==> src/rtl/knn_pkg.sv <==
// Shared definitions for the KNN classifier pipeline: default widths,
// vote FSM state encodings and the per-class count width helper.
package knn_pkg;

    localparam int KNN_TYPE_W = 3;
    localparam int KNN_L      = 5;

    localparam logic [1:0] IDLE   = 2'd0;
    localparam logic [1:0] COUNT  = 2'd1;
    localparam logic [1:0] SELECT = 2'd2;
    localparam logic [1:0] DONE   = 2'd3;

    // A count holds at most K, and first-occurrence positions use K as "not seen".
    function automatic int cnt_width(input int k);
        return $clog2(k + 1);
    endfunction

endpackage

==> src/rtl/knn_type_counter.sv <==
// Per-class occurrence counters and first-occurrence positions for the vote stage,
// with a bulk clear, a single increment port and an asynchronous read port.
module knn_type_counter
    import knn_pkg::*;
#(
    parameter int TYPE_W = KNN_TYPE_W,
    parameter int K      = 5
) (
    input  logic                    clk,
    input  logic                    rst,
    input  logic                    clear,
    input  logic                    inc,
    input  logic [TYPE_W-1:0]       inc_type,
    input  logic [cnt_width(K)-1:0] inc_pos,
    input  logic [TYPE_W-1:0]       rd_type,
    output logic [cnt_width(K)-1:0] rd_count,
    output logic [cnt_width(K)-1:0] rd_first_pos
);

    localparam int T  = 1 << TYPE_W;
    localparam int CW = cnt_width(K);

    logic [CW-1:0] count     [T];
    logic [CW-1:0] first_pos [T];

    always_ff @(posedge clk or posedge rst) begin
        if (rst) begin
            for (int i = 0; i < T; i++) begin
                count[i]     <= '0;
                first_pos[i] <= '0;
            end
        end else if (clear) begin
            for (int i = 0; i < T; i++) begin
                count[i]     <= '0;
                first_pos[i] <= CW'(K);
            end
        end else if (inc) begin
            count[inc_type] <= count[inc_type] + CW'(1);
            // Only the first sighting of a class records its position.
            if (first_pos[inc_type] == CW'(K)) begin
                first_pos[inc_type] <= inc_pos;
            end
        end
    end

    assign rd_count     = count[rd_type];
    assign rd_first_pos = first_pos[rd_type];

endmodule

==> src/rtl/knn_vote.sv <==
// Majority vote over the K nearest sorted labels; final stage of the KNN pipeline.
// Optional build macro KNN_VOTE_COUNT_OUT_EN adds the vote_count output.
module knn_vote
    import knn_pkg::*;
#(
    parameter int L      = KNN_L,
    parameter int TYPE_W = KNN_TYPE_W,
    parameter int K      = 5
) (
    input  logic                       clk,
    input  logic                       rst,
    input  logic                       valid_sort,
    input  logic [TYPE_W*(2**L)-1:0]   type_array_sorted,
    output logic [TYPE_W-1:0]          predicted_type,
    output logic                       valid_vote,
`ifdef KNN_VOTE_COUNT_OUT_EN
    output logic [cnt_width(K)-1:0]    vote_count,
`endif
    output logic                       busy
);

    localparam int N  = 2 ** L;
    localparam int CW = cnt_width(K);

    generate
        if (K < 1 || K > N) begin : g_bad_k
            $error("knn_vote: K must satisfy 1 <= K <= 2**L");
        end
        if (K < N) begin : g_upper
            logic unused_upper;
            assign unused_upper = ^type_array_sorted[TYPE_W*N-1:TYPE_W*K];
        end
    endgenerate

    logic [1:0]          state;
    logic                valid_sort_q;
    logic                start;
    logic [K*TYPE_W-1:0] latched;
    logic [CW-1:0]       idx;
    logic [TYPE_W-1:0]   cls;
    logic [CW-1:0]       best_count;
    logic [TYPE_W-1:0]   best_type;
    logic [CW-1:0]       best_pos;
    logic [TYPE_W-1:0]   cur_type;
    logic [CW-1:0]       rd_count;
    logic [CW-1:0]       rd_first_pos;
    logic                better;

    assign start    = valid_sort & ~valid_sort_q;
    assign busy     = (state != IDLE);
    assign cur_type = latched[int'(idx)*TYPE_W +: TYPE_W];

    // Equal counts fall back to the class seen nearest; empty classes never win ties.
    assign better = (rd_count > best_count) ||
                    ((rd_count == best_count) && (rd_count != '0) && (rd_first_pos < best_pos));

    knn_type_counter #(
        .TYPE_W (TYPE_W),
        .K      (K)
    ) u_counter (
        .clk          (clk),
        .rst          (rst),
        .clear        ((state == IDLE) && start),
        .inc          (state == COUNT),
        .inc_type     (cur_type),
        .inc_pos      (idx),
        .rd_type      (cls),
        .rd_count     (rd_count),
        .rd_first_pos (rd_first_pos)
    );

    always_ff @(posedge clk or posedge rst) begin
        if (rst) begin
            state          <= IDLE;
            valid_sort_q   <= 1'b0;
            latched        <= '0;
            idx            <= '0;
            cls            <= '0;
            best_count     <= '0;
            best_type      <= '0;
            best_pos       <= '0;
            predicted_type <= '0;
            valid_vote     <= 1'b0;
        end else begin
            valid_sort_q <= valid_sort;
            valid_vote   <= 1'b0;
            case (state)
                IDLE: begin
                    if (start) begin
                        latched    <= type_array_sorted[K*TYPE_W-1:0];
                        idx        <= '0;
                        cls        <= '0;
                        best_count <= '0;
                        best_type  <= '0;
                        best_pos   <= CW'(K);
                        state      <= COUNT;
                    end
                end
                COUNT: begin
                    idx <= idx + CW'(1);
                    if (idx == CW'(K - 1)) begin
                        state <= SELECT;
                    end
                end
                SELECT: begin
                    if (better) begin
                        best_count <= rd_count;
                        best_type  <= cls;
                        best_pos   <= rd_first_pos;
                    end
                    cls <= cls + TYPE_W'(1);
                    if (cls == '1) begin
                        state <= DONE;
                    end
                end
                DONE: begin
                    predicted_type <= best_type;
                    valid_vote     <= 1'b1;
                    state          <= IDLE;
                end
                default: state <= IDLE;
            endcase
        end
    end

`ifdef KNN_VOTE_COUNT_OUT_EN
    always_ff @(posedge clk or posedge rst) begin
        if (rst) begin
            vote_count <= '0;
        end else if (state == DONE) begin
            vote_count <= best_count;
        end
    end
`endif

endmodule

==> config.mk <==
export PLATFORM = asap7
export DESIGN_NAME = knn_vote
export DESIGN_NICKNAME = d
export VERILOG_FILES = /design/src/rtl/knn_pkg.sv /design/src/rtl/knn_type_counter.sv /design/src/rtl/knn_vote.sv
export SDC_FILE = /design/constraint.sdc
export NUM_CORES = 1
export LEC_CHECK = 0
export ABC_AREA = 1
export BUFFER_PORTS_ARGS = -buffer_cell BUFx2_ASAP7_75t_R
export CAP_MARGIN = 10
export CELL_PAD_IN_SITES_DETAIL_PLACEMENT = 0
export CELL_PAD_IN_SITES_GLOBAL_PLACEMENT = 2
export CORE_MARGIN = 1
export CORE_UTILIZATION = 41
export CORNER = BC
export CTS_CLUSTER_DIAMETER = 40
export DETAILED_ROUTE_END_ITERATION = 7
export PLACE_DENSITY = 0.87
export RECOVER_POWER = 100
export SETUP_SLACK_MARGIN = 10.0
export SLEW_MARGIN = 30
export SYNTH_ARGS = -nofsm -noshare
export SYNTH_HDL_FRONTEND = slang
export SYNTH_SLANG_ARGS = --single-unit
==> constraint.sdc <==
# times in ps, capacitances in fF
create_clock -name clk -period 502 [get_ports clk]
set_input_delay 25.1 -clock clk [delete_from_list [all_inputs] [get_ports clk]]
set_output_delay 25.1 -clock clk [all_outputs]
set_load 0.5 [all_outputs]
### Yosys cells after proc, flatten, opt, wreduce, memory -nomap -nowiden

Cells that the tools add are included.

| word-level totals | value |
|---|---|
| memory bits (read-only) | 0 |
| memories | 0 |
| memory bits (writable) | 0 |
| register bits after elaboration | 85 |
| bits of input ports | 99 |
| bits in latches | 0 |
| output and inout bits | 5 |

| operators by class | value |
|---|---|
| bitwise operators | 4 |
| shift-type cells | 1 |
| multipliers | 1 |
| mux-type cells | 36 |
| div/mod/pow operators | 0 |
| add/subtract/negate cells | 3 |
| $lt $le $gt $ge | 5 |
| reduce and logical (&&, ||, !) cells | 18 |
| equality and inequality tests | 11 |

Operators with widths:

| cell | count |
|---|---|
| two-way mux 24 bit | 5 |
| bitwise mux 24 bit | 2 |
| two-way mux 3 bit | 14 |
| binary-select mux 3 bit (select 3 bit) | 4 |
| one-hot mux 3 bit (2 select lines) | 5 |
| variable part select 15 x 6 -> 3 bit | 1 |
| nonzero test 2 bit | 5 |
| adder 3 x 1 -> 3 bit, second input constant | 3 |
| demux 3 bit (select 3 bit) | 1 |
| == test 3 bit, second input constant | 3 |
| greater-or-equal comparator 4 bit, second input constant | 2 |
| != test 2 bit, second input constant | 4 |
| inverter 3 -> 4 bit | 2 |
| one-hot mux 2 bit (4 select lines) | 1 |
| AND reduction 2 bit | 4 |
| two-way mux 2 bit | 3 |
| AND reduction 3 bit | 2 |
| multiplier 3 x 2 -> 5 bit, second input constant | 1 |
| == test 2 bit, second input constant | 2 |
| logical AND 1 bit | 4 |
| < comparator 4 x 1 -> 1 bit, second input constant | 1 |
| == test 3 bit | 1 |
| > comparator 3 bit | 1 |
| < comparator 3 bit | 1 |
| 7 further kinds | 7 |

### Longest topological paths before layout

Gate-level depths: netlist of the first run.

| logic depth | value |
|---|---|
| depth after elaboration | 11 |
| mapped depth | 16 |
| depth with buffers taken out | 14 |

### Cells and area by module

A second synthesis of the first run with hierarchy kept.

| second synthesis, totals | value |
|---|---|
| cell total of the unflattened synthesis | 674 |
| area, all modules | 89.332 µm² |

By module, submodules not included:

| module | instances | cells each | area each (µm²) |
|---|---|---|---|
| knn_type_counter | 1 | 449 | 57.343 |
| knn_vote | 1 | 225 | 31.989 |

### Least setup slack after synthesis of the first run

No wires, ideal clock.

| timing path | value |
|---|---|
| path type | register to register |
| start | register idx[0] |
| end | register u_counter.first_pos[12] in the netlist's numbering |
| path buffers | 5 |
| data required time | 487.1 ps |
| arrival | 284.0 ps |
| setup slack | 203.2 ps |
| cell stages (with the launch flop) | 17 |
| clock period less this slack | 298.8 ps |
| cells stage by stage | DFFASRHQNx1 -> BUFx12f -> BUFx6f -> NAND2x1 -> AOI21x1 -> OAI21x1 -> BUFx4f -> NAND2x1 -> BUFx6f -> NAND3x1 -> INVx1 -> NOR2x1 -> NAND2x1 -> OAI21x1 -> BUFx4f -> AOI21x1 -> NOR2x2 |

| between the ends | value |
|---|---|
| word-level cells in the longest chain between the ends | 11 |
| elaborated cells on any way between the ends | 18 |

Ends and longest elaborated chain:

| what | RTL line | text |
|---|---|---|
| start: declaration | knn_vote.sv:39 | `logic [CW-1:0] idx;` |
| start signal: assignment | knn_vote.sv:100 | `idx <= idx + CW'(1);` |
| multiplier 3 x 2 -> 5 bit | knn_vote.sv:51 | `assign cur_type = latched[int'(idx)*TYPE_W +: TYPE_W];` |
| variable part select 15 x 6 -> 3 bit | knn_vote.sv:51 |  |
| inverter 3 -> 4 bit (implied by the code) | knn_type_counter.sv:40, knn_type_counter.sv:41 |  |
| greater-or-equal comparator 4 bit (implied by the code) or < comparator 4 x 1 -> 1 bit (tied branches) | knn_type_counter.sv:41 | `first_pos[inc_type] <= inc_pos;` |
| logical AND 1 bit (implied by the code) | knn_type_counter.sv:41 |  |
| two-way mux 3 bit (implied by the code) | knn_type_counter.sv:41 |  |
| demux 3 bit (select 3 bit) | knn_type_counter.sv:41 |  |
| bitwise mux 24 bit | knn_type_counter.sv:41 |  |
| two-way mux 24 bit | knn_type_counter.sv:40 | `if (first_pos[inc_type] == CW'(K)) begin` |
| two-way mux 24 bit | knn_type_counter.sv:37 | `end else if (inc) begin` |
| two-way mux 24 bit | knn_type_counter.sv:32 | `end else if (clear) begin` |
| end signal: indexed assignment | knn_type_counter.sv:35 | `first_pos[i] <= CW'(K);` |
| end signal: indexed assignment | knn_type_counter.sv:41 |  |
| end: declaration | knn_type_counter.sv:24 | `logic [CW-1:0] first_pos [T];` |

Several ways; a longest one is shown, not always the timed one. The select of a mux whose other input is x is not followed.
A chain may end at the register's enable or synchronous reset.

### Worst setup path in the final report of the first run

| timing path | value |
|---|---|
| start | register idx[1] |
| end | register u_counter.count[17] in the netlist's numbering |

| between the ends | value |
|---|---|
| word-level cells in the longest chain between the ends | 10 |
| elaborated cells on any way between the ends | 15 |

Ends and longest elaborated chain:

| what | RTL line | text |
|---|---|---|
| multiplier 3 x 2 -> 5 bit (*) | knn_vote.sv:51 |  |
| variable part select 15 x 6 -> 3 bit (*) | knn_vote.sv:51 |  |
| inverter 3 -> 4 bit (implied by the code) (*) | knn_type_counter.sv:38 | `count[inc_type] <= count[inc_type] + CW'(1);` |
| binary-select mux 3 bit (select 3 bit), or another cell as far along | knn_type_counter.sv:38 |  |
| two-way mux 3 bit (implied by the code) or logical AND 1 bit (tied branches) | knn_type_counter.sv:38 |  |
| two-way mux 3 bit (implied by the code) | knn_type_counter.sv:38 |  |
| adder 3 x 1 -> 3 bit or demux 3 bit (select 3 bit) (tied branches) | knn_type_counter.sv:38 |  |
| bitwise mux 24 bit (*) | knn_type_counter.sv:38 |  |
| two-way mux 24 bit (*) | knn_type_counter.sv:37 |  |
| two-way mux 24 bit (*) | knn_type_counter.sv:32 |  |
| end signal: indexed assignment | knn_type_counter.sv:38 |  |
| end: declaration | knn_type_counter.sv:23 | `logic [CW-1:0] count [T];` |

Mark *: on every way between the ends. The rest lies on a longest branch, timed or not. The select of a mux whose other input is x is not followed.

==> results of run 1 <==
## per-layer routing
metal | wire length (um) | up-vias | track usage (%)
M7 | 0 | - | 0
M6 | 0 | 0 | 0
M5 | 50 | 0 | 2.04
M4 | 146 | 32 | 2.12
M3 | 1070 | 266 | 17.9
M2 | 869 | 3883 | 20.6
M1 | - | 2677 | -
## critical path, cell delays in order (launching register included)
cell	delay (ps)
DFFASRHQNx1	91
AND2x2	34
AND3x4	37
INVx1	16
NAND2x1	39
BUFx2	44
NOR2x1	15
OAI21x1	13
AOI21x1	11
INVx1	12
NAND2x1	15
NAND2x1	12
XOR2x2	33
OAI21x1	13
## registers in the layout (all words and copies together), names as in the netlist
| name | count |
|---|---|
| best_count | 3 |
| u_counter.count | 24 |
| predicted_type | 3 |
| state | 2 |
| cls | 3 |
| best_pos | 3 |
| valid_sort_q | 1 |
| idx | 3 |
| latched | 15 |
| valid_vote | 1 |
| best_type | 3 |
| u_counter.first_pos | 24 |
## per-stage QoR
step	total power (W)	util [%]
3_3_place_gp	0.00209	43.9
6_report	0.00228	45.7
2_1_floorplan	0.00199	-
3_5_place_dp	0.00210	43.9
4_1_cts	0.00229	45.8
5_1_grt	0.00238	45.7
## power breakdown
group | switching (W) | internal (W)
Combinational | 0.00111 | 0.000485
Clock | 0.000100 | 0.0000896
Sequential | 0.000118 | 0.000380
Total | 0.00133 | 0.000954
## synthesized netlist by cell type, drive strengths merged, types with 12 or more instances
cell | count | area, um2
BUF | 37 | 4.29
INV | 133 | 6.01
AND2 | 12 | 1.11
NOR3 | 20 | 3.21
NAND2 | 130 | 11.7
AO21 | 42 | 3.67
NOR2 | 105 | 10.1
AND3 | 16 | 1.53
DFFASRHQN | 85 | 32.2
OA21 | 13 | 1.33
OAI21 | 73 | 8.51
NAND3 | 39 | 6.25
AOI21 | 59 | 6.88
## layout make-up
class | count | area share (%)
clock buffer | 12 | 1.47
clock inverter | 4 | 0.557
inverter | 133 | 5.45
multi-input combinational | 534 | 52.4
sequential | 85 | 29.3
tap | 114 | 3.03
tie | 85 | 3.38
timing repair buffer | 65 | 4.38
## path summary, 6_finish.rpt
kind                                                  from                                  end  cells past startpoint
max                                     idx[1]$_DFFE_PP0P_      u_counter.count[17]$_DFFE_PP0P_                     13
max in group asynchronous                              rst  u_counter.first_pos[18]$_DFFE_PP0P_                      3
min in group asynchronous                              rst      u_counter.count[22]$_DFFE_PP0P_                      2
min reg2reg                u_counter.count[10]$_DFFE_PP0P_      u_counter.count[10]$_DFFE_PP0P_                      1
min                                   type_array_sorted[7]               latched[7]$_DFFE_PP0P_                      4
max reg2reg                             idx[1]$_DFFE_PP0P_      u_counter.count[17]$_DFFE_PP0P_                     13
## repair_timing
action / 4_1_cts / 5_1_grt
hold buffers: 33 / 0
hold endpoints to repair: 16 / 0
setup buffers: 0 / 0
## kinds of logic (layout without fill, tap and decap cells)
logic type	Yosys count	count (layout)	synth area share (%)
AND/OR/NAND/NOR	322	322	33.8
AO/OA/AOI/OAI	209	209	23.3
buffers and inverters	170	214	10.3
flip-flops	85	85	32.2
XOR/XNOR	3	3	0.480
other	1	85	0.0437
==> metrics.yaml, run 1 <==
synthesis:
  postSynthAreaPerCell_um2: 0.127
  synthArstFlopShare_pct: 100
  syn-instance-count: 790
  yosysWarnings: 1
  synth_cell_types: 31
  ys_seq_elements: 85
  synth_area_um2: 100
  synthFlopType: "DFFASRHQNx1"
  seq_area_frac_synth_pct: 32.2
finish:
  diodes: 0
  regArea_um2: 32.2
  area_delta_synth_final_pct: 9.66
  fillers: 1325
  multi_input_area_um2: 57.6
  finalNetCount: 1012
  final_cell_mix: "INVx1, NAND2x1, NOR2x1"
  layout-drive-gt1-share_pct: 14.8
  fin_area_um2: 110
  final_common_cell: "INVx1"
  finalNonFillerCells: 1032
placed_design:
  dp.cells: 983
  place.detailed.hpwl_mm: 1.53
  pre_cts_slack_ps: 102
  routabilityCongestion: 0.580
  io_buffers: 22
  place_area_um2: 105
route:
  drc_errors: 0
  ant_nets: 0
  viasPerCell: 6.65
  drt-initial-drc-count: 82
  wl_per_cell_um: 2.07
  dr.pass1.iters: 4
  vias: 6858
  wirelength_mm: 2.14
pwr:
  leakage_nw: 53.8
  peakVddDrop_uv: 4600
  power-per-cell-area_mw_per_mm2: 20800
sta:
  finClkSkew_ps: 4.53
  tightest_slew_ps: 354
  fmax_mhz: 2390
  setup_viol: 0
  hold_viol: 0
  setup_tns_ps: 0
  timing.hold.ws_ps: 8.49
  slew_viol_final: 57
  slew_headroom_pct: -10.5
  period_minus_slack_ps: 418
  rsz0062_at_grt: "false"
  fin_ws_ps: 84.4
  period_share_pct: 83.2
floorplan:
  rows: 57
  die_w_um: 17.6
  coreArea_um2: 240
  io_pins: 104
  initial_core_util_pct: 41.7
  die_h_um: 17.6
  dieArea_um2: 311
grt:
  grt_max_degree: 57
  grtUsageTotal_pct: 8.77
  grt_pass1_wl_mm: 3.35
  grt_pass1_vias: 6311
  globalRouteOverflowTotal: 0
worst_setup_path:
  worstPathRequired_ps: 540
  cp-start-kind: "register"
  r2r_setup_slack_ps: 84
  worst-setup-path-type: "register to register"
  crit_path_end_kind: "register"
  crit_fanout: 20
  crit_arrival_ps: 455
worst_hold_path:
  hp-class: "input pin to register"
clock_network:
  cts_inserted_buffers: 9
  cts_root_buffer: "BUFx4"
  htree_levels: 3
  cts-resized-gates: 0
  clock_path_buffers: 2
  cts_tree: "done"
  cts.sinks: 85
  path_clk_slew_ps: 23
  clkLatencyLatePin_ps: 50
run_status:
  violations: "capacitance limit, slew limit"
  status: "complete, but fails checks"
job:
  cap_violations: 1
Power figures use the tool's default switching activity.
==> run 2: changes to the inputs <==
Settings changed: ABC_AREA 1 to 0, CORE_UTILIZATION 41 to 38, PLACE_DENSITY 0.87 to 0.82.
Clock period 502 ps to 430 ps, I/O delays scaled along.
==> metrics.yaml, run 2 <==
run_status:
  status: "complete, but fails checks"
  violations: "capacitance limit, slew limit"
route:
  dr.pass1.iters: 4  # unchanged
  wl_per_cell_um: 2.22  # +7.1%
  wl_m4_um: 135  # -7.5%
  vias: 5889  # -14%
  drt-initial-drc-count: 142  # +73%
  drc_errors: 0  # unchanged
  wirelength_mm: 1.78  # -17%
  ant_nets: 0  # unchanged
  wl_m3_um: 894  # -16%
  wl_m2_um: 718  # -17%
  viasPerCell: 7.32  # +10%
sta:
  fmax_mhz: 2620  # +9.3%
  period_minus_slack_ps: 382  # -35.6 ps
  slew_viol_final: 62  # +8.8%
  setup_tns_ps: 0  # unchanged
  hold_viol: 0  # unchanged
  finClkSkew_ps: 4.14  # -0.386 ps
  period_share_pct: 88.8  # +5.7 points
  tightest_slew_ps: 384  # +30.6 ps
  slew_headroom_pct: -20.1  # -9.6 points
  rsz0062_at_grt: "false"
  setup_viol: 0  # unchanged
  fin_ws_ps: 48.0  # -36.4 ps
synthesis:
  synth_xor_xnor_area_share_pct: 0.199  # -0.28 points
  synthArstFlopShare_pct: 100  # unchanged
  yosysTopAreaCellShare_pct: 40.1  # +7.9 points
  synth_most_common_cell: "DFFASRHQNx1"
  synth_cell_types: 44  # +42%
  yosys.area.top_type: "DFFASRHQNx1"
  synth_commonest_cells: "DFFASRHQNx1, NAND2x1, INVx1"
  synthFlopType: "DFFASRHQNx1"
  yosys.area_share.simple_pct: 26.8  # -7.0 points
  yosysWarnings: 1  # unchanged
  synthAdderAreaFrac_pct: 0.163  # +0.16 points
  postSynthAreaPerCell_um2: 0.140  # +10%
  synth_comb_area_leader: "simple AND/OR/NAND/NOR gates"
  synth_area_leaders: "DFFASRHQNx1, NAND2x1, OA21x2"
  synth_area_um2: 80.4  # -20%
  syn-instance-count: 574  # -27%
  synth_compound_area_share_pct: 24.9  # +1.6 points
  seq_area_frac_synth_pct: 40.1  # +7.9 points
  ys_seq_elements: 85  # unchanged
worst_setup_path:
  r2r-end: "u_counter.count[4]$_DFFE_PP0P_"
  crit_path_end_kind: "register"
  crit_buf_inv: 1  # -2
  r2r_setup_slack_ps: 48  # -36 ps
  crit_start: "idx[1]$_DFFE_PP0P_"
  crit_chain: "BUFx2 > NAND2x1 > NOR3x1 > AO211x2 > OR4x1 > AND4x1 > NAND3x1 > XNOR2x2 > OA21x2"
  crit_fanout: 34  # +70%
  worstRegToRegCells: 9  # -4
  rr_startpoint: "idx[1]$_DFFE_PP0P_"
  crit_end: "u_counter.count[4]$_DFFE_PP0P_"
  path_depth: 9  # -4
  cp-start-kind: "register"
  crit_arrival_ps: 418  # -37 ps
  cpPeakStageDelay_ps: 52  # -38 ps
  worstPathRequired_ps: 466  # -74 ps
  cpMaxStageDelayCell: "NAND3x1"
  path_delay_family: "simple AND/OR/NAND/NOR gates"
  worst-setup-path-type: "register to register"
grt:
  grtUsageTotal_pct: 7.89  # -0.87 points
  grt_pass1_vias: 5284  # -16%
  globalRouteOverflowTotal: 0  # unchanged
  grt_max_degree: 62  # +8.8%
  grt_pass1_wl_mm: 2.80  # -17%
clock_network:
  cts_inserted_buffers: 9  # unchanged
  cts.sinks: 85  # unchanged
  cts_setup_buffers: 0  # unchanged
  cts_root_buffer: "BUFx4"
  path_clk_slew_ps: 22  # about the same
  clkLatencyLatePin_ps: 50  # about the same
  cts_tree: "done"
  clock_path_buffers: 2  # unchanged
  htree_levels: 3  # unchanged
placed_design:
  routabilityCongestion: 0.554  # -4.5%
  place.detailed.hpwl_mm: 1.25  # -18%
  dp.cells: 759  # -23%
  io_buffers: 22  # unchanged
  pre_cts_slack_ps: 87.1  # -14.7 ps
worst_hold_path:
  hold_depth: 5  # +1
  hp-class: "input pin to register"
job:
  cap_violations: 1  # unchanged
floorplan:
  coreArea_um2: 207  # -14%
  rows: 53  # -7.0%
  die_w_um: 16.5  # -6.1%
  initial_core_util_pct: 38.8  # -2.9 points
  dieArea_um2: 274  # -12%
  die_h_um: 16.5  # -6.1%
  io_pins: 104  # unchanged
pwr:
  peakVddDrop_uv: 5420  # +18%
  power-per-cell-area_mw_per_mm2: 23500  # +13%
  pwr-share-seq_pct: 26.4  # +4.6 points
  switching_power_w: 0.00102  # -24%
  netSwitchingFraction_pct: 48.4  # -9.7 points
  internal_power_w: 0.00108  # +13%
  leakage_nw: 46.3  # -14%
  p_comb_share_pct: 64.8  # -5.1 points
  clkPwrFrac_pct: 8.8  # +0.5 points
finish:
  fillers: 1026  # -23%
  area_delta_synth_final_pct: 11.0
  finalNonFillerCells: 804  # -22%
  layout-drive-gt1-share_pct: 31.8  # +17 points
  regArea_um2: 32.2  # unchanged
  multi_input_area_um2: 41.5  # -28%
  diodes: 0  # unchanged
  final_cell_mix: "DFFASRHQNx1, TIEHIx1, NAND2x1"
  largestRegisters: "u_counter.count x24, u_counter.first_pos x24, latched x15"
  finalNetCount: 792  # -22%
==> run 2: cell types whose count changed in the layout (fill, tap and decap cells not counted), moves of 15 or more <==
cell | before | now
AOI21x1 | 59 | 4
OA21x2 | 13 | 41
NAND3x1 | 39 | 3
OAI21x1 | 73 | 12
INVx1 | 129 | 59
AOI22x1 | 1 | 18
NOR2x2 | 15 | 0
OA211x2 | 1 | 26
NOR2x1 | 90 | 16
NOR3x1 | 20 | 4
NAND2x1 | 125 | 60
AND2x2 | 12 | 43
OR3x1 | 0 | 41
==> run 2: per-stage QoR <==
stage / area (um2) / utilization, % / hold slack [ps] / total power (W)
after CTS: 90.0 / 43.5 / 3.20 / 0.00211
after global routing: 89.3 / 43.1 / 2.45 / 0.00217
after floorplan: 84.1 / - / 11.5 / 0.00182
after detailed placement: 86.3 / 41.7 / 23.7 / 0.00192
after global placement: 86.3 / 41.7 / 23.4 / 0.00191
final: 89.3 / 43.1 / 5.29 / 0.00210
==> run 2: layout make-up <==
| class | instances | share of cell area, % |
|---|---|---|
| clock buffer | 11 | 1.37 |
| tie | 85 | 4.16 |
| sequential | 85 | 36.1 |
| tap | 106 | 3.46 |
| timing repair buffer | 61 | 5.14 |
| inverter | 59 | 2.89 |
| clock inverter | 5 | 0.457 |
| multi-input combinational | 392 | 46.4 |
==> run 2: worst reg2reg max path, delay by kind of cell, from the launching register on <==
kind	cells	stage delay [ps]
flip-flops	1	41
buffers and inverters	1	33
AO/OA/AOI/OAI	2	72
AND/OR/NAND/NOR	5	175
XOR/XNOR	1	47
==> run 2: how the worst min path moves through the flow <==
stage	end	from
2_1_floorplan	valid_sort_q$_DFF_PP0_	valid_sort
3_3_place_gp	valid_sort_q$_DFF_PP0_	valid_sort
3_5_place_dp	valid_sort_q$_DFF_PP0_	valid_sort
4_1_cts	latched[8]$_DFFE_PP0P_	type_array_sorted[8]
5_1_grt	latched[8]$_DFFE_PP0P_	type_array_sorted[8]
6_report	latched[8]$_DFFE_PP0P_	type_array_sorted[8]
==> run 2: logic make-up (layout without fill, tap and decap cells) <==
family                     Yosys count  after routing
and+or+nand+nor                    224            224
AOI/OAI and AO/OA                  166            166
buffers and inverters               96            136
DFF                                 85             85
adders and majority gates            1              1
other                                1             85
xor gates and xnor gates             1              1
==> run 2: what timing repair did <==
| action | 4_1_cts | 5_1_grt |
|---|---|---|
| setup endpoints to repair | 0 | 0 |
| resized for setup | 0 | 0 |
| hold endpoints to repair | 16 | 0 |
| hold buffers | 29 | 0 |
==> run 2: power groups by stage <==
stage          registers, W  logic [W]  clock network (W)
6_report           0.000553    0.00136           0.000185
5_1_grt            0.000561    0.00141           0.000197
4_1_cts            0.000555    0.00137           0.000189
3_5_place_dp       0.000564    0.00136                  0
3_3_place_gp       0.000563    0.00135                  0
2_1_floorplan      0.000523    0.00130                  0
==> run 2: metal layers <==
layer	track usage (%)	part of all wire (%)	vias up
M1	-	-	2176
M2	19.0	40	3399
M3	15.9	50	279
M4	1.58	7.6	33
M5	1.98	1.8	2
M6	0	0.056	0
M7	0	0	-
==> run 3: changes to the inputs <==
Settings changed: CORE_UTILIZATION 38 to 25, PLACE_DENSITY 0.82 to 0.59.
==> metrics.yaml, run 3 (synthesis gave the netlist of run 2 again) <==
worst_setup_path:
  crit_path_end_kind: "register"
  crit_arrival_ps: 416  # -2 ps
  rr_startpoint: "idx[1]$_DFFE_PP0P_"
  worst-setup-path-type: "register to register"
  crit_end: "u_counter.count[17]$_DFFE_PP0P_"
  crit_fanout: 34  # unchanged
  cp-start-kind: "register"
  r2r_setup_slack_ps: 51  # +3 ps
  crit_start: "idx[1]$_DFFE_PP0P_"
  worstRegToRegCells: 8  # -1
  worstPathRequired_ps: 466  # about the same
  r2r-end: "u_counter.count[17]$_DFFE_PP0P_"
finish:
  finalNetCount: 797  # +0.63%
  area_delta_synth_final_pct: 12.7
  multi_input_area_um2: 41.4  # about the same
  diodes: 0  # unchanged
  finalNonFillerCells: 835  # +3.9%
  final_cell_mix: "DFFASRHQNx1, TIEHIx1, NAND2x1"
  layout-drive-gt1-share_pct: 32.1  # +0.34 points
  largestRegisters: "u_counter.count x24, u_counter.first_pos x24, latched x15"
  fillers: 1477  # +44%
  final_util_pct: 28.5  # -15 points
  regArea_um2: 32.2  # unchanged
  fin_area_um2: 90.6  # +1.5%
placed_design:
  io_buffers: 22  # unchanged
  dp.cells: 786  # +3.6%
  place.detailed.hpwl_mm: 1.41  # +13%
  place_area_um2: 87.1  # +0.98%
  routabilityCongestion: 0.569  # +2.8%
sta:
  rsz0062_at_grt: "false"
  slew_viol_final: 0  # -100%
  slew_headroom_pct: 41.8  # +62 points
  hold_viol: 0  # unchanged
  setup_tns_ps: 0  # unchanged
  tightest_slew_ps: 186  # -198 ps
  finClkSkew_ps: 4.98  # +0.840 ps
  setup_viol: 0  # unchanged
  period_minus_slack_ps: 379  # -2.61 ps
  period_share_pct: 88.2  # -0.61 points
  fmax_mhz: 2640  # +0.69%
floorplan:
  rows: 66  # +25%
  dieArea_um2: 397  # +45%
  die_h_um: 19.9  # +20%
  io_pins: 104  # unchanged
  die_w_um: 19.9  # +20%
  initial_core_util_pct: 25.3  # -14 points
  coreArea_um2: 319  # +54%
clock_network:
  cts_root_buffer: "BUFx4"
  path_clk_slew_ps: 23  # about the same
  htree_levels: 3  # unchanged
  clkLatencyLatePin_ps: 51  # about the same
  cts_inserted_buffers: 9  # unchanged
  clock_path_buffers: 2  # unchanged
  cts_setup_buffers: 0  # unchanged
  cts.sinks: 85  # unchanged
  cts_tree: "done"
pwr:
  leakage_nw: 46.7  # +0.93%
  pwr-share-seq_pct: 25.9  # -0.5 points
  netSwitchingFraction_pct: 48.5  # about the same
  peakVddDrop_uv: 5740  # +6.0%
  power-per-cell-area_mw_per_mm2: 23600  # +0.46%
  power_w: 0.00214  # +2.0%
  switching_power_w: 0.00104  # +2.1%
  p_comb_share_pct: 64.4  # -0.4 points
  internal_power_w: 0.00110  # +1.9%
  clkPwrFrac_pct: 9.6  # +0.8 points
grt:
  globalRouteOverflowTotal: 0  # unchanged
  use_m2_pct: 15.1  # -4.0 points
  busiest_layer: "M2"
  grt_use_m4_pct: 1.54  # -0.038 points
  grt_pass1_vias: 5357  # +1.4%
  grt_max_degree: 66  # +6.5%
  grtUsagem3_pct: 12.9  # -3.0 points
  grt_pass1_wl_mm: 3.08  # +10%
  grtUsageTotal_pct: 6.32  # -1.6 points
route:
  drt-initial-drc-count: 164  # +15%
  wirelength_mm: 1.98  # +11%
  wl_m4_um: 106  # -21%
  vias: 5813  # -1.3%
  ant_nets: 0  # unchanged
  dr.pass1.iters: 4  # unchanged
  viasPerCell: 6.96  # -5.0%
  wl_per_cell_um: 2.37  # +6.8%
  drc_errors: 0  # unchanged
  wl_m3_um: 990  # +11%
  wl_m2_um: 857  # +19%
run_status:
  status: "finished clean"
job:
  cap_violations: 0  # -1
worst_hold_path:
  hp-class: "input pin to register"
==> run 3: timing repair <==
action / 4_1_cts / 5_1_grt
resized for setup: 0 / 0
hold buffers: 29 / 2
hold endpoints to repair: 16 / 15
==> run 3: cell type report <==
class | instances | share of cell area [%]
Clock buffer | 12 | 1.66
Clock inverter | 4 | 0.386
Inverter | 59 | 2.85
Multi-Input combinational cell | 392 | 45.7
Sequential cell | 85 | 35.6
Tap cell | 132 | 4.25
Tie cell | 85 | 4.10
Timing Repair Buffer | 66 | 5.49
==> run 3: how the worst min path moves through the flow <==
stage	startpoint	end	slack (ps)	cells past startpoint
floorplan	valid_sort	valid_sort_q$_DFF_PP0_	12	0
global placement	valid_sort	valid_sort_q$_DFF_PP0_	23	1
detailed placement	valid_sort	valid_sort_q$_DFF_PP0_	24	1
CTS	type_array_sorted[8]	latched[8]$_DFFE_PP0P_	2	5
global route	type_array_sorted[9]	latched[9]$_DFFE_PP0P_	2	4
finish	type_array_sorted[8]	latched[8]$_DFFE_PP0P_	4	5
==> run 3: power groups by stage <==
stage	logic (W)	clock network, W	registers, W
after global routing	0.00144	0.000219	0.000564
after CTS	0.00140	0.000212	0.000558
after detailed placement	0.00139	0	0.000568
final	0.00138	0.000206	0.000554
after global placement	0.00138	0	0.000567
after floorplan	0.00130	0	0.000523
==> run 3: layer usage <==
layer / vias to the layer above / part of all wire [%]
M4: 14 / 5.4
M7: - / 0
M1: 2186 / -
M2: 3386 / 43
M6: 0 / 0
M3: 227 / 50
M5: 0 / 1.2
==> run 3: stage by stage <==
step / hold slack (ps) / setup WS (ps)
global placement: 23.5 / 90.1
detailed placement: 23.5 / 88.6
finish: 3.99 / 50.6
CTS: 2.38 / 83.7
global route: 2.27 / 37.8
floorplan: 11.5 / 139
==> run 3: worst max-delay path: stages, from the launching register on <==
cell         delay [ps]
DFFASRHQNx1          63
BUFx2                35
OA211x2              30
AO211x2              49
AND2x2               30
OA33x2               31
NAND3x1              58
AND5x1               41
AO221x1              16
